**src/rtl/fetch_queue_if.sv**
```systemverilog
// Signal bundle between the fetch queue, instruction memory, the MEM-stage
// redirect source and the decode stage.
interface fetch_queue_if #(
    parameter int unsigned DEPTH = 4
);
    localparam int unsigned CW = $clog2(DEPTH) + 1;

    logic          redirect;
    logic [63:0]   redirect_pc;
    logic          imem_req;
    logic [63:0]   imem_addr;
    logic          imem_ack;
    logic [31:0]   imem_rdata;
    logic          out_valid;
    logic [31:0]   out_instr;
    logic [63:0]   out_pc;
    logic          out_ready;
    logic [CW-1:0] out_count;

    // Fetch-queue side
    modport master (
        input  redirect, redirect_pc, imem_ack, imem_rdata, out_ready,
        output imem_req, imem_addr, out_valid, out_instr, out_pc, out_count
    );

    // Memory / pipeline side
    modport slave (
        output redirect, redirect_pc, imem_ack, imem_rdata, out_ready,
        input  imem_req, imem_addr, out_valid, out_instr, out_pc, out_count
    );
endinterface

```
**src/rtl/fetch_queue.sv**
```systemverilog
// Instruction fetch queue: keeps at most one imem request outstanding and
// buffers returned instructions in fetch order until decode takes them.
module fetch_queue #(
    parameter int unsigned DEPTH    = 4,
    parameter logic [63:0] RESET_PC = 64'd0
) (
    input  logic          clk,
    input  logic          reset,
    fetch_queue_if.master bus
);
    localparam int unsigned AW  = $clog2(DEPTH);
    localparam int unsigned CW  = AW + 1;
    localparam int unsigned PCW = 64;
    localparam int unsigned IW  = 32;

    // Bit 0 doubles as the imem request flag
    localparam logic [1:0] S_IDLE    = 2'b00;
    localparam logic [1:0] S_WAIT    = 2'b01;
    localparam logic [1:0] S_DISCARD = 2'b11;

    typedef struct packed {
        logic [PCW-1:0] pc;
        logic [IW-1:0]  instr;
    } entry_t;

    logic [1:0]     state_q, state_d;
    logic           started_q;
    logic [PCW-1:0] fetch_pc_q, fetch_pc_d;
    logic [PCW-1:0] addr_q, addr_d;
    logic [AW-1:0]  wptr_q, wptr_d;
    logic [AW-1:0]  rptr_q, rptr_d;
    logic [CW-1:0]  count_q, count_d;
    logic           valid_q;
    entry_t         mem_q [DEPTH];

    logic           push, pop, flush;
    logic [CW-1:0]  count_pp;
    logic [PCW-1:0] pc_plus4;

    // Request FSM: issue, back-to-back refetch, redirect flush and discard
    always_comb begin
        state_d    = state_q;
        fetch_pc_d = fetch_pc_q;
        addr_d     = addr_q;
        push       = 1'b0;
        flush      = 1'b0;
        pop        = valid_q && bus.out_ready;
        pc_plus4   = fetch_pc_q + PCW'(4);
        count_pp   = count_q + CW'(1) - CW'(pop);

        case (state_q)
            S_IDLE: begin
                if (bus.redirect) begin
                    flush      = 1'b1;
                    fetch_pc_d = bus.redirect_pc;
                end else if (started_q && (count_q < CW'(DEPTH))) begin
                    state_d = S_WAIT;
                    addr_d  = fetch_pc_q;
                end
            end
            S_WAIT: begin
                if (bus.redirect) begin
                    flush      = 1'b1;
                    fetch_pc_d = bus.redirect_pc;
                    state_d    = bus.imem_ack ? S_IDLE : S_DISCARD;
                end else if (bus.imem_ack) begin
                    push       = 1'b1;
                    fetch_pc_d = pc_plus4;
                    if (count_pp < CW'(DEPTH)) begin
                        addr_d = pc_plus4;
                    end else begin
                        state_d = S_IDLE;
                    end
                end
            end
            S_DISCARD: begin
                if (bus.redirect) begin
                    flush      = 1'b1;
                    fetch_pc_d = bus.redirect_pc;
                end
                if (bus.imem_ack) begin
                    state_d = S_IDLE;
                end
            end
            default: state_d = S_IDLE;
        endcase
    end

    // Queue bookkeeping; a flush overrides any same-cycle push or pop
    always_comb begin
        wptr_d  = wptr_q;
        rptr_d  = rptr_q;
        count_d = count_q;
        if (flush) begin
            wptr_d  = '0;
            rptr_d  = '0;
            count_d = '0;
        end else begin
            wptr_d  = wptr_q + AW'(push);
            rptr_d  = rptr_q + AW'(pop);
            count_d = count_q + CW'(push) - CW'(pop);
        end
    end

    always_ff @(posedge clk or negedge reset) begin
        if (!reset) begin
            state_q    <= S_IDLE;
            started_q  <= 1'b0;
            fetch_pc_q <= RESET_PC;
            addr_q     <= RESET_PC;
            wptr_q     <= '0;
            rptr_q     <= '0;
            count_q    <= '0;
            valid_q    <= 1'b0;
        end else begin
            state_q    <= state_d;
            started_q  <= 1'b1;
            fetch_pc_q <= fetch_pc_d;
            addr_q     <= addr_d;
            wptr_q     <= wptr_d;
            rptr_q     <= rptr_d;
            count_q    <= count_d;
            valid_q    <= (count_d != '0);
        end
    end

    // Entry storage; cleared on reset so the head reads as zero
    always_ff @(posedge clk or negedge reset) begin
        if (!reset) begin
            for (int unsigned i = 0; i < DEPTH; i++) begin
                mem_q[AW'(i)] <= '0;
            end
        end else if (push) begin
            mem_q[wptr_q] <= '{pc: fetch_pc_q, instr: bus.imem_rdata};
        end
    end

    assign bus.imem_req  = state_q[0];
    assign bus.imem_addr = addr_q;
    assign bus.out_valid = valid_q;
    assign bus.out_count = count_q;
    assign bus.out_pc    = mem_q[rptr_q].pc;
    assign bus.out_instr = mem_q[rptr_q].instr;

endmodule

```
**src/flat_wrapper.sv**
```systemverilog
// flat-port wrapper written by rule: the top's interface ports become plain ports
module fetch_queue_flat 
#(
    parameter int unsigned DEPTH    = 4,
    parameter logic [63:0] RESET_PC = 64'd0
)
  (clk, reset, bus_redirect, bus_redirect_pc, bus_imem_ack, bus_imem_rdata, bus_out_ready, bus_imem_req, bus_imem_addr, bus_out_valid, bus_out_instr, bus_out_pc, bus_out_count);
  fetch_queue_if #(.DEPTH(DEPTH)) bus_i ();
  input  logic clk;
  input  logic reset;
  input wire logic [$bits(bus_i.redirect)-1:0] bus_redirect;
  input wire logic [$bits(bus_i.redirect_pc)-1:0] bus_redirect_pc;
  input wire logic [$bits(bus_i.imem_ack)-1:0] bus_imem_ack;
  input wire logic [$bits(bus_i.imem_rdata)-1:0] bus_imem_rdata;
  input wire logic [$bits(bus_i.out_ready)-1:0] bus_out_ready;
  output wire logic [$bits(bus_i.imem_req)-1:0] bus_imem_req;
  output wire logic [$bits(bus_i.imem_addr)-1:0] bus_imem_addr;
  output wire logic [$bits(bus_i.out_valid)-1:0] bus_out_valid;
  output wire logic [$bits(bus_i.out_instr)-1:0] bus_out_instr;
  output wire logic [$bits(bus_i.out_pc)-1:0] bus_out_pc;
  output wire logic [$bits(bus_i.out_count)-1:0] bus_out_count;
  assign bus_i.redirect = bus_redirect;
  assign bus_i.redirect_pc = bus_redirect_pc;
  assign bus_i.imem_ack = bus_imem_ack;
  assign bus_i.imem_rdata = bus_imem_rdata;
  assign bus_i.out_ready = bus_out_ready;
  assign bus_imem_req = bus_i.imem_req;
  assign bus_imem_addr = bus_i.imem_addr;
  assign bus_out_valid = bus_i.out_valid;
  assign bus_out_instr = bus_i.out_instr;
  assign bus_out_pc = bus_i.out_pc;
  assign bus_out_count = bus_i.out_count;
  fetch_queue #(.DEPTH(DEPTH), .RESET_PC(RESET_PC)) u_core (.clk(clk), .reset(reset), .bus(bus_i));
endmodule
```
**config.mk**
```make
export PLATFORM = asap7
export DESIGN_NAME = fetch_queue_flat
export DESIGN_NICKNAME = d
export VERILOG_FILES = /design/src/rtl/fetch_queue_if.sv /design/src/rtl/fetch_queue.sv /design/src/flat_wrapper.sv
export SDC_FILE = /design/constraint.sdc
export NUM_CORES = 1
export LEC_CHECK = 0
export BUFFER_PORTS_ARGS = -buffer_cell BUFx4_ASAP7_75t_R
export CORE_MARGIN = 1
export CORE_UTILIZATION = 40
export CORNER = WC
export CTS_BUF_LIST = BUFx8_ASAP7_75t_R
export CTS_CLUSTER_SIZE = 28
export DETAILED_ROUTE_END_ITERATION = 12
export GPL_TIMING_DRIVEN = 0
export PLACE_DENSITY_LB_ADDON = 0.25
export SLEW_MARGIN = 10
export SYNTH_ARGS = -nofsm -noshare
export SYNTH_HDL_FRONTEND = slang
export SYNTH_SLANG_ARGS = --single-unit
```
**constraint.sdc**
```tcl
# times in ps, capacitances in fF
create_clock -name clk -period 792 [get_ports clk]
set_input_delay 39.6 -clock clk [delete_from_list [all_inputs] [get_ports clk]]
set_output_delay 39.6 -clock clk [all_outputs]
set_load 2 [all_outputs]
```
==> impl_metrics.yaml, run 1 <==
placement:
  hpwl_mm: 9.32
  place.gp.congestion: 0.647
  port_buffers: 265
  placedCellCount: 4075
synth:
  async_flop_share_pct: 100
  synth_xor_area_share_pct: 0.502
  ys_ff_latch: 523
  synth_fa_ha_area_share_pct: 0.0491
  synth.avg_cell_area_um2: 0.139
  synthFlopType: "DFFASRHQNx1"
  synth_cells: 2982
  yosys.area_share.simple_pct: 19.2
  synth_comb_area_leader: "compound AO/OA/AOI/OAI gates"
  synth-seq-area-share_pct: 47.7
  yosysWarnings: 1
  synth_cell_types: 37
  synth_compound_area_share_pct: 24.3
  syn_area_um2: 416
clocking:
  clk-insertion-delay-late_ps: 136
  path_clk_slew_ps: 23
  cts_root_buf: "BUFx8"
  clock_path_buffers: 3
  cts_max_level: 3
  cts_buffers: 69
  cts_tree: "done"
  clock_sinks: 523
  cts_setup_buffers: 0
floorplan:
  num_rows: 119
  die_h_um: 34.2
  core_area_mm2: 0.00103
  io_pins: 266
  initial_core_util_pct: 40.2
  die_x_um: 34.2
  die_area_mm2: 0.00117
sta:
  drv_slew: 0
  hold_ws_ps: 6.15
  finalSetupViolCount: 0
  fmax_ghz: 1.41
  fin_worst_skew_ps: 10.8
  slew_headroom_pct: 30.7
  worstMarginPinSlew_ps: 222
  fin_crit_sh_pct: 89.3
  hold_viol: 0
  rsz0062_at_grt: "false"
  period_minus_slack_ps: 707
layout:
  area.growth.synth_to_final_pct: 22.1
  multi_input_area_um2: 183
  antenna_cells: 0
  instances_no_fill: 4374
  nFillCells: 5508
  nets: 4127
  drive_above_1_share_pct: 34.1
  regArea_um2: 198
  post-route-util_pct: 49.1
run_status:
  status: "complete, no violations"
routing:
  dr.first_iter.drc_count: 857
  vias_per_cell: 7.70
  num_vias: 33689
  antenna_left: 0
  drc_errors: 0
  wl_per_cell_um: 2.95
  routed_wl_mm: 12.9
  dr.pass1.iters: 6
pwr:
  power.leakage_uw: 5.34
  fin_total_pwr_uw: 2940
  ir_drop_uv: 2340
  powerDensity_mw_per_mm2: 5800
worst_setup_path:
  crit_chain: "BUFx2, INVx1, BUFx2, BUFx2, OA211x2, AO21x1, BUFx4"
  path_delay_family: "buffers and inverters"
  slowest_stage: "BUFx2"
  crit_top_cell: "BUFx2"
  critical_path_class: "reg -> out"
  endpoint_kind: "primary output"
  worstPathRequired_ps: 752
  cp_data_arrival_time_ps: 668
  crit_buf_inv: 5
  cp_slowest_stage_delay_ps: 82
  path_max_fanout: 10
  cp-start-kind: "flop"
global_route:
  grt_pass1_vias: 28708
  grt_pass1_wl_mm: 18.4
  grt_usage_pct: 12.8
  overflow: 0
  grt_max_degree: 80
run:
  maxCapViolations: 0
hold_path:
  hold_path.class: "in -> reg"
## metrics by stage
| stage | instance area [um^2] | setup TNS, ps | worst slack [ps] |
|---|---|---|---|
| global placement | 474 | -69402 | -198 |
| detailed placement | 477 | 0 | 114 |
| global route | 507 | 0 | 65.1 |
| floorplan | 438 | 0 | 216 |
| finish | 507 | 0 | 84.5 |
| CTS | 507 | 0 | 89.3 |
## tightest hold or removal path: cells and delay by family
family | cells | cell delay, ps
compound gates | 2 | 47
buf+inv | 2 | 62
simple gates | 1 | 17
## cells in the mapped netlist (all sizes together), types with 3 or more instances
library cell  count  area (um^2)
DFFASRHQN       523          198
AND2            178         15.6
AOI211            3        0.525
XOR2              7         1.12
OR5              19         2.22
OAI22             8         1.17
AO32              7        0.816
XNOR2             6        0.962
OA211           126         14.7
NOR2            190         16.6
AOI22            23         3.35
OR3              82         7.17
OR2              36         3.15
INV             295         12.9
OAI21            54         6.30
AND3             33         2.89
AOI21           109         12.7
OR4              49         5.02
AND4              4        0.408
BUF             278         21.1
NOR3              6        0.962
AO22              8         1.05
AO221            17         2.48
AO21            414         36.2
OA21            209         21.3
NAND2           292         25.5
## cells by family (layout without fill, tap and decap cells)
family          count (synthesis)  after routing
xor+xnor                       13             13
flops                         523            523
simple gates                  890            890
other cells                     1            524
buf+inv                       573           1144
compound gates                981            981
fa+ha+maj                       1              1
## per-layer routing
layer | global-route usage (%) | routed length, um
M7 | 0 | 0
M6 | 0 | 0
M5 | 2.98 | 432
M4 | 3.73 | 1730
M3 | 24.6 | 5990
M2 | 31.9 | 4740
## cell type report
class                   instances  share of cell area [%]
tie cells                     524                    4.52
repair buffers                449                    8.52
clock buffers                  87                    3.00
clock inverters                35                   0.353
multi-input cells            1885                    36.1
flip-flops and latches        523                    39.1
well taps                     298                    1.71
inverters                     295                    2.55
plain buffers                 278                    4.17
## where the power goes
group	internal, uW	switching [uW]
Combinational	710	747
Sequential	844	111
Clock	297	229
## placed cells by master, fill, tap and decap left out, types with 2 or more instances in the layout
cell type,instances
TIEHIx1,524
DFFASRHQNx1,523
BUFx2,430
AO21x1,414
INVx1,318
NAND2x1,292
BUFx4,264
OA21x2,209
NOR2x1,190
AND2x2,178
OA211x2,126
AOI21x1,109
BUFx8,88
OR3x1,82
OAI21x1,54
OR4x1,48
OR2x2,36
AND3x1,33
AOI22x1,23
OR5x1,19
AO221x1,17
BUFx3,14
BUFx6f,8
OAI22x1,8
AO22x1,8
INVx2,7
XOR2x2,7
AO32x1,7
BUFx24,7
XNOR2x2,6
NOR3x1,6
AND4x1,4
AOI211x1,3
INVx3,3
BUFx4f,2
INVx4,2
## flip-flops by register name, indices dropped and copies added (netlist names)
| register | cells |
|---|---|
| u_core.mem_q | 384 |
| u_core.bus.imem_addr | 64 |
| u_core.fetch_pc_q | 64 |
| u_core.bus.out_count | 3 |
| u_core.rptr_q | 2 |
| u_core.state_q | 2 |
| u_core.wptr_q | 2 |
| u_core.bus.out_valid | 1 |
| u_core.started_q | 1 |
## worst paths after layout
path,start,to,slack [ps],depth (start not counted)
setup reg to reg,u_core.state_q[0]$_DFFE_PN0P_,u_core.bus.imem_addr[19]$_DFFE_PN0P_,96,9
max in group asynchronous,reset,u_core.mem_q[65]$_DFFE_PN0P_,412,8
setup / recovery,u_core.rptr_q[0]$_DFF_PN0_,bus_out_pc[52],85,7
hold / removal,bus_redirect_pc[12],u_core.fetch_pc_q[12]$_DFFE_PN0P_,6,5
min in group asynchronous,reset,u_core.mem_q[191]$_DFFE_PN0P_,11,5
hold reg to reg,u_core.bus.imem_addr[39]$_DFFE_PN0P_,u_core.bus.imem_addr[39]$_DFFE_PN0P_,84,1
## repair_timing
action                     CTS  global route
hold buffers               173             4
hold endpoints to repair   469             4
setup endpoints to repair    0             0
No activity file was read; power rests on OpenSTA's default activity.
==> inputs of run 2 (changes only) <==
--- a/config.mk
+++ b/config.mk
@@ -13,7 +13,7 @@
 export CTS_CLUSTER_SIZE = 28
 export DETAILED_ROUTE_END_ITERATION = 12
 export GPL_TIMING_DRIVEN = 0
-export PLACE_DENSITY_LB_ADDON = 0.25
+export PLACE_DENSITY = 0.62
 export SLEW_MARGIN = 10
 export SYNTH_ARGS = -nofsm -noshare
 export SYNTH_HDL_FRONTEND = slang
==> run 2 against run 1 <==
  * Global-route usage rose by 0.12 points
  * Via count about the same
  * Die area unchanged
  * Sequential power is essentially flat
  * Cell count rose by 0.80%
  * Critical path depth stayed put
  * Maximum frequency shrank 0.99%
  * Critical path type unchanged
  * Largest power group unchanged
==> impl_metrics.yaml, run 2 (same netlist as run 1, synthesis figures left out) <==
run_status:
  status: "complete, no violations"
layout:
  multi_input_area_um2: 183
  drive_above_1_share_pct: 34.7
  fin_area_um2: 510
  final_common_cell: "TIEHIx1"
  nFillCells: 5554
  instances_no_fill: 4409
  top_register: "u_core.mem_q"
  post-route-util_pct: 49.3
  nets: 4166
  area.growth.synth_to_final_pct: 22.7
  largest_reg_flops: 384
  regArea_um2: 198
  antenna_cells: 0
  final_cell_mix: "TIEHIx1 (524), DFFASRHQNx1 (523), BUFx2 (467)"
sta:
  worstMarginPinSlew_ps: 196
  rsz0062_at_grt: "false"
  fin_crit_sh_pct: 90.2
  drv_slew: 0
  hold_viol: 0
  period_minus_slack_ps: 715
  fmax_ghz: 1.40
  fin_worst_skew_ps: 12.3
  slew_headroom_pct: 38.8
  finalSetupViolCount: 0
  setup_tns_ps: 0
run:
  maxCapViolations: 0
clocking:
  cts_buffers: 71
  clk-insertion-delay-late_ps: 138
  path_clk_slew_ps: 23
  cts_max_level: 3
  clock_sinks: 523
  clock_path_buffers: 3
  cts_root_buf: "BUFx8"
  cts_setup_buffers: 0
  cts_hold_buf: 202
  cts_tree: "done"
pwr:
  power.leakage_uw: 5.37
  swShare_pct: 37.1
  internal_power_uw: 1850
  fin_total_pwr_uw: 2950
  powerDensity_mw_per_mm2: 5780
  switchingPower_uw: 1090
  pwr-share-comb_pct: 49.8
  seqPwrFrac_pct: 32.4
  pwr-share-clk_pct: 17.7
  ir_drop_uv: 2170
worst_setup_path:
  timing.rr.end: "u_core.bus.imem_addr[19]$_DFFE_PN0P_"
  r2r_slack_ps: 99
  crit_path_end: "bus_out_pc[53]"
  worstPathRequired_ps: 752
  path_max_fanout: 10
  r2r_cells: 9
  critical_path.startpoint: "u_core.rptr_q[0]$_DFF_PN0_"
  r2r-start: "u_core.state_q[0]$_DFFE_PN0P_"
  endpoint_kind: "primary output"
  cp-start-kind: "flop"
  cp_data_arrival_time_ps: 675
  critical_path_class: "reg -> out"
floorplan:
  core_area_mm2: 0.00103
  initial_core_util_pct: 40.2
  die_x_um: 34.2
  die_h_um: 34.2
  die_area_mm2: 0.00117
  num_rows: 119
  io_pins: 266
routing:
  dr.first_iter.drc_count: 710
  num_vias: 33722
  vias_per_cell: 7.65
  wl_per_cell_um: 2.94
  wl_m3_mm: 6.00
  antenna_left: 0
  wl_m2_mm: 4.78
  routed_wl_mm: 13.0
  dr_wl_m4_mm: 1.73
  dr.max_layer_used: "M6"
  dr.pass1.iters: 4
  drc_errors: 0
global_route:
  grt_max_degree: 86
  grt_usage_pct: 12.9
  grt_pass1_wl_mm: 18.5
  overflow: 0
  grt_pass1_vias: 28967
placement:
  port_buffers: 265
  placedCellCount: 4075
  place.gp.congestion: 0.642
  hpwl_mm: 9.36
  dpl_cell_area_um2: 477
hold_path:
  whs_path_depth: 5
  hold_path.class: "in -> reg"
[run 2: cell count changes in the layout (fill, tap and decap cells not counted)]
cell,before,now
INVx1,318,316
INVx4,2,3
INVx3,3,5
INVx6,0,1
BUFx6f,8,9
INVx2,7,6
BUFx8,88,84
BUFx2,430,467
[run 2: layout make-up]
class                   count  share of cell area, %
clock buffers              84                   2.88
inverters                 295                   2.53
plain buffers             278                   4.15
well taps                 298                   1.70
multi-input cells        1885                   35.9
clock inverters            36                  0.392
repair buffers            486                   9.01
flip-flops and latches    523                   38.9
tie cells                 524                   4.50
[run 2: worst min path at each step]
stage	end	startpoint
after floorplan	u_core.bus.imem_addr[0]$_DFFE_PN0P_	reset
after global placement	u_core.bus.imem_addr[39]$_DFFE_PN0P_	u_core.bus.imem_addr[39]$_DFFE_PN0P_
after detailed placement	u_core.mem_q[302]$_DFFE_PN0P_	reset
after CTS	u_core.mem_q[205]$_DFFE_PN0P_	bus_imem_rdata[13]
after global routing	u_core.fetch_pc_q[16]$_DFFE_PN0P_	bus_redirect_pc[16]
final	u_core.fetch_pc_q[42]$_DFFE_PN0P_	bus_redirect_pc[42]
[run 2: per-stage QoR]
stage               setup WS [ps]  hold WS (ps)
floorplan                     216          11.4
detailed placement            113          47.4
global placement             -193          83.1
finish                       77.4          7.56
global route                 58.6         0.381
CTS                          83.9        0.0406
[run 2: power groups by stage]
stage               registers [uW]  logic [uW]  clock network [uW]
floorplan                      949         998                   0
global placement               974        1430                   0
detailed placement             967        1440                   0
CTS                            955        1460                 525
global route                   966        1530                 548
finish                         956        1470                 523
[run 2: worst max-delay path: stages (launching register included)]
cell and delay (ps):
DFFASRHQNx1 79, BUFx2 59, INVx1 78, BUFx2 83, BUFx2 67, OA211x2 67, AO21x1 41, BUFx4 46
[run 2: layer usage]
| metal | vias up | GRT usage [%] |
|---|---|---|
| M5 | 8 | 3.16 |
| M1 | 11545 | - |
| M4 | 368 | 3.81 |
| M2 | 18990 | 32.2 |
| M3 | 2811 | 24.7 |
| M7 | - | 0 |
| M6 | 0 | 0 |
